===== src/rtl/pbutton_gesture.sv =====
// Push-button gesture classifier: turns debounced press/release events into
// short-press, long-press, double-click and auto-repeat pulses.
module pbutton_gesture #(
  parameter int CNT_W = 32
) (
  input  logic             CLOCK_50,
  input  logic             RESET,
  input  logic             PB_state_active,
  input  logic             PB_state_pushed,
  input  logic             PB_state_released,
  input  logic [CNT_W-1:0] long_press_cycle,
  input  logic [CNT_W-1:0] double_click_cycle,
  input  logic [CNT_W-1:0] repeat_cycle,
  output logic             short_press,
  output logic             long_press,
  output logic             double_click,
  output logic             repeat_pulse,
  output logic             busy
);

  typedef enum logic [2:0] {
    IDLE   = 3'd0,
    PRESS1 = 3'd1,
    LONG   = 3'd2,
    WAIT2  = 3'd3,
    PRESS2 = 3'd4
  } state_t;

  state_t           r_state;
  state_t           w_next;
  logic [CNT_W-1:0] r_cnt;
  logic             r_short;
  logic             r_long;
  logic             r_double;
  logic             r_repeat;
  logic             r_busy;

  logic             w_clear;
  logic             w_short;
  logic             w_long;
  logic             w_double;
  logic             w_repeat;
  logic             w_release;
  logic [CNT_W-1:0] w_longLast;
  logic [CNT_W-1:0] w_doubleLast;
  logic [CNT_W-1:0] w_repeatLast;

  // A dropped level counts as a release even if the release pulse was missed.
  assign w_release    = PB_state_released | ~PB_state_active;
  assign w_longLast   = long_press_cycle - CNT_W'(1);
  assign w_doubleLast = double_click_cycle - CNT_W'(1);
  assign w_repeatLast = repeat_cycle - CNT_W'(1);

  always_ff @(posedge CLOCK_50 or posedge RESET) begin
    if (RESET) begin
      r_state <= IDLE;
    end else begin
      r_state <= w_next;
    end
  end

  // Branch order encodes priority: release beats long-press, push beats timeout.
  always_comb begin
    w_next   = r_state;
    w_clear  = 1'b0;
    w_short  = 1'b0;
    w_long   = 1'b0;
    w_double = 1'b0;
    w_repeat = 1'b0;
    case (r_state)
      IDLE: begin
        if (PB_state_pushed) begin
          w_next  = PRESS1;
          w_clear = 1'b1;
        end
      end
      PRESS1: begin
        if (w_release) begin
          w_clear = 1'b1;
          if (double_click_cycle == '0) begin
            w_short = 1'b1;
            w_next  = IDLE;
          end else begin
            w_next = WAIT2;
          end
        end else if (long_press_cycle != '0 && r_cnt == w_longLast) begin
          w_long  = 1'b1;
          w_next  = LONG;
          w_clear = 1'b1;
        end
      end
      LONG: begin
        if (w_release) begin
          w_next  = IDLE;
          w_clear = 1'b1;
        end else if (repeat_cycle != '0 && r_cnt == w_repeatLast) begin
          w_repeat = 1'b1;
          w_clear  = 1'b1;
        end
      end
      WAIT2: begin
        if (PB_state_pushed) begin
          w_next  = PRESS2;
          w_clear = 1'b1;
        end else if (r_cnt == w_doubleLast) begin
          w_short = 1'b1;
          w_next  = IDLE;
          w_clear = 1'b1;
        end
      end
      PRESS2: begin
        if (w_release) begin
          w_double = 1'b1;
          w_next   = IDLE;
          w_clear  = 1'b1;
        end
      end
      default: begin
        w_next  = IDLE;
        w_clear = 1'b1;
      end
    endcase
  end

  always_ff @(posedge CLOCK_50 or posedge RESET) begin
    if (RESET) begin
      r_cnt <= '0;
    end else if (w_clear) begin
      r_cnt <= '0;
    end else if (r_state != IDLE && r_cnt != '1) begin
      r_cnt <= r_cnt + CNT_W'(1);
    end
  end

  always_ff @(posedge CLOCK_50 or posedge RESET) begin
    if (RESET) begin
      r_short  <= 1'b0;
      r_long   <= 1'b0;
      r_double <= 1'b0;
      r_repeat <= 1'b0;
      r_busy   <= 1'b0;
    end else begin
      r_short  <= w_short;
      r_long   <= w_long;
      r_double <= w_double;
      r_repeat <= w_repeat;
      r_busy   <= (w_next != IDLE);
    end
  end

  assign short_press  = r_short;
  assign long_press   = r_long;
  assign double_click = r_double;
  assign repeat_pulse = r_repeat;
  assign busy         = r_busy;

endmodule


===== config.mk =====
export PLATFORM = ihp-sg13g2
export DESIGN_NAME = pbutton_gesture
export DESIGN_NICKNAME = d
export VERILOG_FILES = /design/src/rtl/pbutton_gesture.sv
export SDC_FILE = /design/constraint.sdc
export NUM_CORES = 1
export LEC_CHECK = 0
export BUFFER_PORTS_ARGS = -buffer_cell sg13g2_buf_2
export CAP_MARGIN = 15
export CORE_UTILIZATION = 50
export CTS_BUF_LIST = sg13g2_buf_16
export CTS_CLUSTER_DIAMETER = 50
export CTS_CLUSTER_SIZE = 8
export DETAILED_ROUTE_END_ITERATION = 16
export HOLD_SLACK_MARGIN = 0.06
export PLACE_DENSITY = 0.74
export SYNTH_ARGS = -nofsm -noshare
export SYNTH_HDL_FRONTEND = slang
export SYNTH_SLANG_ARGS = --single-unit

===== constraint.sdc =====
create_clock -name CLOCK_50 -period 2.2 [get_ports CLOCK_50]
set_input_delay 0.44 -clock CLOCK_50 [delete_from_list [all_inputs] [get_ports CLOCK_50]]
set_output_delay 0.44 -clock CLOCK_50 [all_outputs]
set_load 0.01 [all_outputs]

==> results of run 1 <==
==> layout make-up <==
class	instances	area, um2
Inverter	33	180
Timing Repair Buffer	299	2630
Clock buffer	9	408
Sequential cell	40	1960
Multi-Input combinational cell	646	7260
Fill cell	1099	7370
==> metal layers <==
| metal | up-vias | wire length [um] |
|---|---|---|
| Metal3 | 255 | 10700 |
| Metal1 | 3263 | - |
| Metal2 | 2833 | 13100 |
| Metal5 | - | 16 |
| Metal4 | 4 | 1580 |
==> worst max-delay path, delay by kind of cell <==
kind                      cells  cell delay, ns
and+or+nand+nor               7            1.11
buffers and inverters         5            0.50
xor gates and xnor gates      1            0.11
AOI/OAI and AO/OA             1            0.10
==> what timing repair did <==
action                     4_1_cts  5_1_grt
setup endpoints to repair       33       36
pin swaps                        3       21
setup buffers                    3        7
cloned                           0        0
resized for setup                2       28
==> kinds of logic (layout without fill, tap and decap cells) <==
family,after synthesis,count (layout),synth area share (%)
buffers and inverters,103,341,9.30
AO/OA/AOI/OAI,73,73,7.55
AND/OR/NAND/NOR,436,436,43.3
XOR/XNOR,117,117,16.8
multiplexers,20,20,3.60
flip-flops,40,40,19.4
==> stage by stage <==
| step | setup WS [ns] | util [%] | std cells |
|---|---|---|---|
| after floorplan | 0.00497 | - | 789 |
| after global placement | -0.250 | 59.0 | 1009 |
| after detailed placement | -0.270 | 59.0 | 1009 |
| after CTS | 0.0163 | 61.3 | 1021 |
| after global routing | -0.117 | 62.8 | 1027 |
| final | -0.0265 | 62.8 | 1027 |
==> flip-flops by register name, summed over array words and instances, names as in the netlist <==
register,count
long_press,1
repeat_pulse,1
r_cnt,32
short_press,1
r_state,3
double_click,1
busy,1
==> Yosys cell counts, types with 30 or more instances <==
library cell	instances	share of area, %
nor2_1	60	4.3
dfrbpq_1	40	19
xor2_1	36	5.2
nor3_1	45	4.0
nand2b_1	30	2.7
and2_1	45	4.0
nand2_1	37	2.7
nand4_1	39	4.2
buf_1	45	3.2
xnor2_1	81	12
nor4_1	33	3.6
nand3_1	40	3.6
inv_1	33	1.8
==> where the power goes <==
part	total (mW)	internal, mW	switching, mW
Sequential	1.09	1.05	0.0385
Combinational	0.764	0.380	0.384
Clock	0.840	0.593	0.246
==> final timing paths <==
kind                       cells past startpoint         to  slack, ns                 from
max                                           14  r_cnt[17]      -0.03  long_press_cycle[2]
min                                            2  r_cnt[26]       0.42            r_cnt[26]
max reg2reg                                   12  r_cnt[17]       0.19             r_cnt[0]
min reg2reg                                    2  r_cnt[26]       0.42            r_cnt[26]
max in group asynchronous                      4   r_cnt[4]       1.06                RESET
min in group asynchronous                      2  r_cnt[14]       0.72                RESET
==> metrics.txt, run 1 <==
TritonCTS Sinks 40; fin crit period ~2.2 ns; Crit Path Class input pin to flip-flop; share of cells above drive strength 1 roughly 16%; worst skew pair latency 0.16 ns; core area about 20000 um2; drt drc 0; final hold slack approximately 0.42 ns; Reg clk slew, reported paths around 0.02 ns; WP data required 2.24 ns; DRT iter0 DRCs around 530; root buffer cell buf_16; nets 1130; initial antenna violation count 0; Clock Tree Buf Depth 2; CTS Hold Bufs 0; crit start category input pin; grt Metal4 use less than 1%; Pwr Density 216 nW/um2; synthesized area 10100 um2; CTS tree built; Taps Inserted 0; worst hold-check path type flip-flop to flip-flop; die width roughly 180 um; Die Height around 180 um; Avg WL per Cell about 25 um; RSZ-0062 raised after global routing yes; Final Setup Violations 26; most common cell after layout, fill and taps aside buf_1; commonest non-fill, non-tap cells in the layout 170 x buf_1, 114 x buf_2, 81 x xnor2_1, 58 x nor2_1, 45 x and2_1; Setup crit end kind flip-flop; failing checks setup timing; global-route usage over all layers a little over a tenth; # H-tree levels 3; max-fanout violation count 0; pin count of the biggest net entering global routing 9; via count 6355; I/O Buffers approximately 110; YS warnings 1; post-synth cell types 33; Final Hold Vio Count 0; final worst-path cycle share 101%; routed wire length 25.4 mm; Area Overhead vs Synth 23.2%; Peak VDD IR 8.78 mV; worst-margin pin slew approximately 0.32 ns; syn nets 890; DIE AREA approximately 31000 um2; Crit-path slowest cell or4_1; CP Cell Sequence buf_2, buf_1, or4_1, nor3_1, xnor2_1, nor4_1, and4_1, nand4_1, buf_2, nor4_2, a221oi_1, buf_4, buf_8, and2_1; Initial Utilization between 50 and 60%; DP Area roughly 12000 um2; Ports around 110; Yosys reg bits 40; Metal2 usage a little over a quarter; Metal3 Usage GRT between 15 and 20%; cells after synthesis 789; CP max stage delay between 0.2 and 0.3 ns; drt first pass iters 5; crit-path max FO 5; fmax about 450 MHz; final instance area between 10000 and 15000 um2; total of max-cap violations 0; CP arrival roughly 2.3 ns; Avg Cell Area, Syn between 10 and 15 um2; TNS Setup -0.126 ns; via density per instance 6.19; Pins Over Slew Limit 0; status finished, violations left; total grt overflow 0; final worst slack -0.0265 ns; first-pass GRT wire length between 30 and 40 mm; Total Power 2.69 mW; Worst Skew 0.00214 ns; grt peak-use layer Metal2; Final Wtd Congestion ~0.53; Worst path most repeated cell buf_2; Detailed Place HPWL ~21 mm; Main synth FF type dfrbpq_1; CTS buffer count 9; Seq/Total Area, Yosys 19.4%; Slew HR between 80% and 90%; row cnt 37; leakage between 500 and 600 nW; antenna-violating nets left 0; vias in the first global route a little under 6000; ant diodes 0
Note: power is estimated with default switching activity, not from simulation.
==> run 2: changes to the inputs <==
==> constraint.sdc (replaced) <==
create_clock -name CLOCK_50 -period 1.8 [get_ports CLOCK_50]
set_input_delay 0.36 -clock CLOCK_50 [delete_from_list [all_inputs] [get_ports CLOCK_50]]
set_output_delay 0.36 -clock CLOCK_50 [all_outputs]
set_load 0.01 [all_outputs]
==> run 2 against run 1 <==
The flow still finishes with violations (setup timing). Die area is the same. Count of clock-buffer cells in the layout is the same. Critical path depth grew 3. Power grew 23%. Largest power group unchanged.
==> metrics.txt, run 2 (synthesis gave the netlist of run 1 again) <==
commonest non-fill, non-tap cells in the layout 269 x buf_1, 121 x buf_2, 81 x xnor2_1, 57 x nor2_1, 45 x and2_1 (was 170 x buf_1, 114 x buf_2, 81 x xnor2_1, 58 x nor2_1, 45 x and2_1); Peak VDD IR 14.0 mV (was 8.78 mV); row cnt 37 (unchanged); DIE AREA 31400 um2 (unchanged); failing checks setup timing (unchanged); CTS buffer count 9 (unchanged); Final Wtd Congestion 0.517 (was 0.531); share of cells above drive strength 1 16.8% (was 16.3%); Pwr Density 245 nW/um2 (was 216 nW/um2); final worst-path cycle share 122%; drt drc 0 (unchanged); ant diodes 0 (unchanged); total grt overflow 0 (unchanged); Pins Over Slew Limit 0 (unchanged); worst setup path endpoint r_cnt[24] (was r_cnt[17]); worst hold-check path type flip-flop to flip-flop (unchanged); antenna-violating nets left 0 (unchanged); vias in the first global route 6644 (was 5948); crit start category input pin (unchanged); Pint 2.48 mW (was 2.02 mW); worst-margin pin slew 0.375 ns (was 0.322 ns); # H-tree levels 3 (unchanged); crit-path max FO 6 (was 5); die width 177 um (unchanged); max-fanout violation count 0 (unchanged); DRT iter0 DRCs 578 (was 526); grt Metal4 use 1.43% (was 0.535%); via density per instance 6.09 (was 6.19); global-route usage over all layers 11.5% (was 10.5%); Logic pwr share 29.8% (was 28.4%); max FFs per register 32 (unchanged); Detailed Place HPWL 21.8 mm (was 20.9 mm); Metal2 usage 29.2% (was 26.7%); CP max stage delay 0.17 ns (was 0.25 ns); fmax 455 MHz; total of max-cap violations 0 (unchanged); R2R cell count 13 (was 12); RSZ-0062 raised after global routing yes (unchanged); Most flops, register r_cnt (unchanged); status finished, violations left (unchanged); Crit Path Class input pin to flip-flop (unchanged); Reg clk slew, reported paths 0.02 ns (about the same); via count 6963 (was 6355); power share of the clock group 30.9% (was 31.2%); Worst path most repeated cell nand4_1 (was buf_2); Bufs and invs on worst path 8 (was 5); Reg2Reg Setup Slack -0.17 ns (was 0.19 ns); fin crit period 2.20 ns; Avg WL per Cell 23.8 um (was 24.7 um); final hold slack 0.429 ns (was 0.422 ns); Area Overhead vs Synth 33.9% (was 23.2%); Final Setup Violations 38 (was 26); root buffer cell buf_16 (unchanged); CTS Hold Bufs 0 (unchanged); Post-Layout Cell Count 1143 (was 1027); most common cell after layout, fill and taps aside buf_1 (unchanged); final instance area 13500 um2 (was 12400 um2); nets 1246 (was 1130); CP Cell Sequence buf_16, nor4_2, nand4_1, buf_4, buf_8, buf_8, nor3_2, buf_1, nand4_1, nand4_1, nand4_1, o21ai_1, a221oi_1, buf_4, buf_8, buf_1, and2_1 (was buf_2, buf_1, or4_1, nor3_1, xnor2_1, nor4_1, and4_1, nand4_1, buf_2, nor4_2, a221oi_1, buf_4, buf_8, and2_1); placed insts 1118 (was 1009); Ports 106 (unchanged); crit path launch repeat_cycle[6] (was long_press_cycle[2]); TritonCTS Sinks 40 (unchanged); DP Area 12600 um2 (was 11700 um2); Setup crit end kind flip-flop (unchanged); worst skew pair latency 0.16 ns (about the same); utilization after layout 68.2% (was 62.8%); Worst Skew 0.00221 ns (was 0.00214 ns); I/O Buffers 105 (unchanged); first-pass GRT wire length 41.9 mm (was 38.3 mm); initial antenna violation count 0 (unchanged); leakage 473 nW (was 525 nW); Initial Utilization 51.0% (unchanged); Sw Ratio 25.2% (was 24.9%); WP data required 1.85 ns (was 2.24 ns); core area 19800 um2 (unchanged); Final Hold Vio Count 0 (unchanged); routed wire length 27.2 mm (was 25.4 mm); Reg power frac 39.3% (was 40.4%); CP Depth 17 (was 14); sw power 0.834 mW (was 0.669 mW); Metal3 Usage GRT 16.9% (was 15.9%); Largest regs r_cnt (32), r_state (3) (unchanged); Slew HR 85.0% (was 87.2%); grt peak-use layer Metal2 (unchanged); CP arrival 2.24 ns (was 2.27 ns); final worst slack -0.396 ns (was -0.0265 ns); Clock Tree Buf Depth 2 (unchanged); Taps Inserted 0 (unchanged); drt first pass iters 5 (unchanged); Crit-path slowest cell nor4_2 (was or4_1); Top Family by Delay on Critical Path simple AND/OR/NAND/NOR gates (unchanged); # fillers 1013 (was 1099); Die Height 177 um (unchanged); CTS tree built (unchanged); pin count of the biggest net entering global routing 9 (unchanged); Reg2Reg Launch Point r_cnt[7] (was r_cnt[0]); end of the worst register-to-register path r_cnt[24] (was r_cnt[17])
## run 2: changes by cell type in the layout (fill, tap and decap cells not counted), sizes merged
cell,change
buf,+116
## run 2: power groups by stage
stage               clock (mW)  combinational [mW]  sequential [mW]
detailed placement           0               0.874             1.31
global placement             0               0.855             1.31
global route              1.07                1.08             1.31
CTS                       1.03               0.957             1.30
finish                    1.02               0.986             1.30
floorplan                    0               0.671             1.30
## run 2: per-layer routing
metal	up-vias	routed length, um	part of all wire (%)
Metal1	3505	-	-
Metal5	-	40	0.15
Metal3	345	11200	41
Metal4	6	2260	8.3
Metal2	3107	13700	50
## run 2: worst min path at each step
stage,from,endpoint,slack (ns),cells after the start
after CTS,PB_state_pushed,r_state[2],0.42,3
after detailed placement,r_state[2],short_press,0.42,2
after global routing,PB_state_pushed,r_state[2],0.44,3
after global placement,r_state[2],short_press,0.41,2
final,r_state[2],short_press,0.43,2
after floorplan,r_cnt[31],r_cnt[31],0.39,3
## run 2: cell type report
cell class	count	area [um2]	area share, %
repair buffers	415	3610	26.7
multi-input cells	646	7350	54.4
inverters	33	180	1.33
flip-flops and latches	40	1960	14.5
clock buffers	9	408	3.02
## run 2: stage by stage
stage                     setup slack [ns]  TNS (ns)  power, mW
final                               -0.396    -12.47       3.31
after detailed placement            -0.687    -23.29       2.18
after floorplan                     -0.249     -8.17       1.97
after CTS                           -0.258     -7.75       3.29
after global routing                -0.562    -18.47       3.45
after global placement              -0.638    -21.62       2.17
## run 2: worst register-to-register path, delay by kind of cell, from the launching register on
family / cells / stage delay (ns)
buf+inv: 4 / 0.43
compound gates: 4 / 0.57
simple gates: 4 / 0.48
flops: 1 / 0.23
mux: 1 / 0.14
## run 2: what timing repair did
action                     in CTS  in global routing
pin swaps                      37                 11
setup endpoints to repair      38                 38
setup buffers                  20                  4
gates resized for setup        32                  8
hold endpoints to repair        0                  0
==> run 3: changes to the inputs <==
--- a/config.mk
+++ b/config.mk
@@ -6,7 +6,7 @@
 export NUM_CORES = 1
 export LEC_CHECK = 0
 export BUFFER_PORTS_ARGS = -buffer_cell sg13g2_buf_2
-export CAP_MARGIN = 15
+export CAP_MARGIN = 20
 export CORE_UTILIZATION = 50
 export CTS_BUF_LIST = sg13g2_buf_16
 export CTS_CLUSTER_DIAMETER = 50
==> constraint.sdc (replaced) <==
create_clock -name CLOCK_50 -period 1.8 [get_ports CLOCK_50]
set_input_delay 0.09 -clock CLOCK_50 [delete_from_list [all_inputs] [get_ports CLOCK_50]]
set_output_delay 0.09 -clock CLOCK_50 [all_outputs]
set_load 0.01 [all_outputs]
==> run 3 against run 2 <==
Cell count decreased by 4.6%. Hold slack worse by 0.24 ns. Via count shrank 4.6%. Power is 0.81% higher. Largest power group unchanged. Highest routed layer is now Metal4. Setup slack gained 0.31 ns. Sequential share of layout area up 0.44 points. Sequential power about the same. Die area did not move. Maximum frequency rose by 16%. Count of clock-buffer cells in the layout did not move. Core utilization is 1.3 points lower. The flow still finishes with violations (setup timing).
==> metrics.txt, run 3 (synthesis gave the netlist of run 1 again) <==
Peak VDD IR 6.21 mV (was 14.0 mV); TNS Setup -2.32 ns (was -12.47 ns); via count 6644 (was 6963); I/O Buffers 105 (unchanged); Pwr Density 252 nW/um2 (was 245 nW/um2); Post-Layout Cell Count 1090 (was 1143); Pins Over Slew Limit 0 (unchanged); Reg2Reg Launch Point r_cnt[3] (was r_cnt[7]); end of the worst register-to-register path r_cnt[14] (was r_cnt[24]); crit-path max FO 5 (was 6); CTS tree built (unchanged); max FFs per register 32 (unchanged); vias in the first global route 6210 (was 6644); ant diodes 0 (unchanged); Clock Tree Buf Depth 2 (unchanged); Crit Path Class input pin to flip-flop (unchanged); drt first pass iters 4 (was 5); root buffer cell buf_16 (unchanged); Avg WL per Cell 24.0 um (was 23.8 um); register area 1980 um2 (was 1960 um2); final instance area 13300 um2 (was 13500 um2); Slew HR 85.9% (was 85.0%); first-pass GRT wire length 39.2 mm (was 41.9 mm); Worst Skew 0.00406 ns (was 0.00221 ns); DIE AREA 31400 um2 (unchanged); Setup WS pre-CTS -0.279 ns (was -0.687 ns); utilization after layout 66.9% (was 68.2%); DP Area 12100 um2 (was 12600 um2); Detailed Place HPWL 21.1 mm (was 21.8 mm); antenna-violating nets left 0 (unchanged); sw power 0.834 mW (about the same); max-fanout violation count 0 (unchanged); Die Height 177 um (unchanged); Ports 106 (unchanged); Final Hold Vio Count 0 (unchanged); share of cells above drive strength 1 19.7% (was 16.8%); R2R cell count 12 (was 13); Crit-path slowest cell nand4_1 (was nor4_2); Final Setup Violations 32 (was 38); initial antenna violation count 0 (unchanged); failing checks setup timing (unchanged); # fillers 982 (was 1013); Final Wtd Congestion 0.528 (was 0.517); final worst slack -0.0900 ns (was -0.396 ns); final worst-path cycle share 105% (was 122%); CTS Hold Bufs 0 (unchanged); RSZ-0062 raised after global routing yes (unchanged); global-route usage over all layers 10.7% (was 11.5%); CTS buffer count 9 (unchanged); Worst path most repeated cell nor4_2 (was nand4_1); CP max stage delay 0.19 ns (was 0.17 ns); total of max-cap violations 0 (unchanged); CP arrival 1.93 ns (was 2.24 ns); worst skew pair latency 0.16 ns (about the same); hold worst-path end r_state[2] (was short_press); Sw Ratio 25.0% (was 25.2%); area of the multi-input gates 7390 um2 (was 7350 um2); Taps Inserted 0 (unchanged); Area Overhead vs Synth 31.3% (was 33.9%); nets 1193 (was 1246); Reg clk slew, reported paths 0.02 ns (about the same); commonest non-fill, non-tap cells in the layout 207 x buf_1, 126 x buf_2, 81 x xnor2_1, 59 x nor2_1, 45 x and2_1 (was 269 x buf_1, 121 x buf_2, 81 x xnor2_1, 57 x nor2_1, 45 x and2_1); drt drc 0 (unchanged); Top Family by Delay on Critical Path simple AND/OR/NAND/NOR gates (unchanged); row cnt 37 (unchanged); fin crit period 1.89 ns (was 2.20 ns); pin count of the biggest net entering global routing 9 (unchanged); Reg power frac 39.5% (was 39.3%); Initial Utilization 51.0% (unchanged); status finished, violations left (unchanged); Largest regs r_cnt (32), r_state (3) (unchanged); CP Cell Sequence buf_16, nor4_2, nand4_1, buf_4, buf_8, nor4_2, xnor2_1, nor4_2, nand4_1, o21ai_1, a221oi_1, buf_2, buf_8, and2_1 (was buf_16, nor4_2, nand4_1, buf_4, buf_8, buf_8, nor3_2, buf_1, nand4_1, nand4_1, nand4_1, o21ai_1, a221oi_1, buf_4, buf_8, buf_1, and2_1); hold depth 3 (was 2); Pint 2.50 mW (was 2.48 mW); leakage 499 nW (was 473 nW); # H-tree levels 3 (unchanged); via density per instance 6.10 (was 6.09); DRT iter0 DRCs 530 (was 578); total grt overflow 0 (unchanged); power share of the clock group 30.6% (was 30.9%); most common cell after layout, fill and taps aside buf_1 (unchanged); Bufs and invs on worst path 5 (was 8); Hold Startpoint PB_state_pushed (was r_state[2]); Reg2Reg Setup Slack -0.08 ns (was -0.17 ns); TritonCTS Sinks 40 (unchanged); Most flops, register r_cnt (unchanged); die width 177 um (unchanged); Setup crit end kind flip-flop (unchanged); worst hold-check path type input pin to flip-flop (was flip-flop to flip-flop); fmax 529 MHz (was 455 MHz); WP data required 1.84 ns (was 1.85 ns); crit start category input pin (unchanged); routed wire length 26.2 mm (was 27.2 mm); core area 19800 um2 (unchanged); worst-margin pin slew 0.355 ns (was 0.375 ns); Logic pwr share 29.9% (was 29.8%); placed insts 1051 (was 1118)
[run 3: how the worst max path moves through the flow]
stage	from	endpoint	cells past startpoint
2_1_floorplan	long_press_cycle[0]	r_cnt[0]	13
3_3_place_gp	double_click_cycle[1]	r_cnt[15]	13
3_5_place_dp	double_click_cycle[1]	r_cnt[14]	13
4_1_cts	r_cnt[1]	r_cnt[14]	12
5_1_grt	repeat_cycle[3]	r_cnt[14]	14
6_report	repeat_cycle[3]	r_cnt[14]	14
[run 3: area by class of cell]
type / count / share of cell area [%]
Inverter: 33 / 1.36
Clock buffer: 9 / 3.08
Timing Repair Buffer: 362 / 24.9
Multi-Input combinational cell: 646 / 55.8
Sequential cell: 40 / 14.9
[run 3: layer usage]
metal	wire [um]	track usage, %	part of all wire, %	vias to the layer above
Metal2	13500	27.2	52	2977
Metal5	0	0	0	-
Metal4	1630	0.708	6.2	0
Metal1	-	-	-	3398
Metal3	11000	16.1	42	269
[run 3: timing repair]
item	in CTS	in global routing
setup endpoints to repair	33	38
pin swaps	23	34
setup buffers	18	13
gates resized for setup	23	39
[run 3: power groups by stage]
stage          sequential [mW]  combinational (mW)  clock [mW]
3_3_place_gp              1.32               0.856           0
6_report                  1.32               0.998        1.02
5_1_grt                   1.32                1.08        1.06
3_5_place_dp              1.32               0.868           0
2_1_floorplan             1.30               0.670           0
4_1_cts                   1.32               0.926        1.03
[run 3: worst min-delay path, stage by stage]
cell     delay, ns
buf_2         0.09
nand2_1       0.04
nand2_1       0.07
[run 3: metrics by stage]
| step | power [mW] | hold WS (ns) |
|---|---|---|
| 2_1_floorplan | 1.97 | 0.234 |
| 3_3_place_gp | 2.17 | 0.318 |
| 3_5_place_dp | 2.19 | 0.318 |
| 4_1_cts | 3.27 | 0.181 |
| 5_1_grt | 3.47 | 0.187 |
| 6_report | 3.34 | 0.187 |
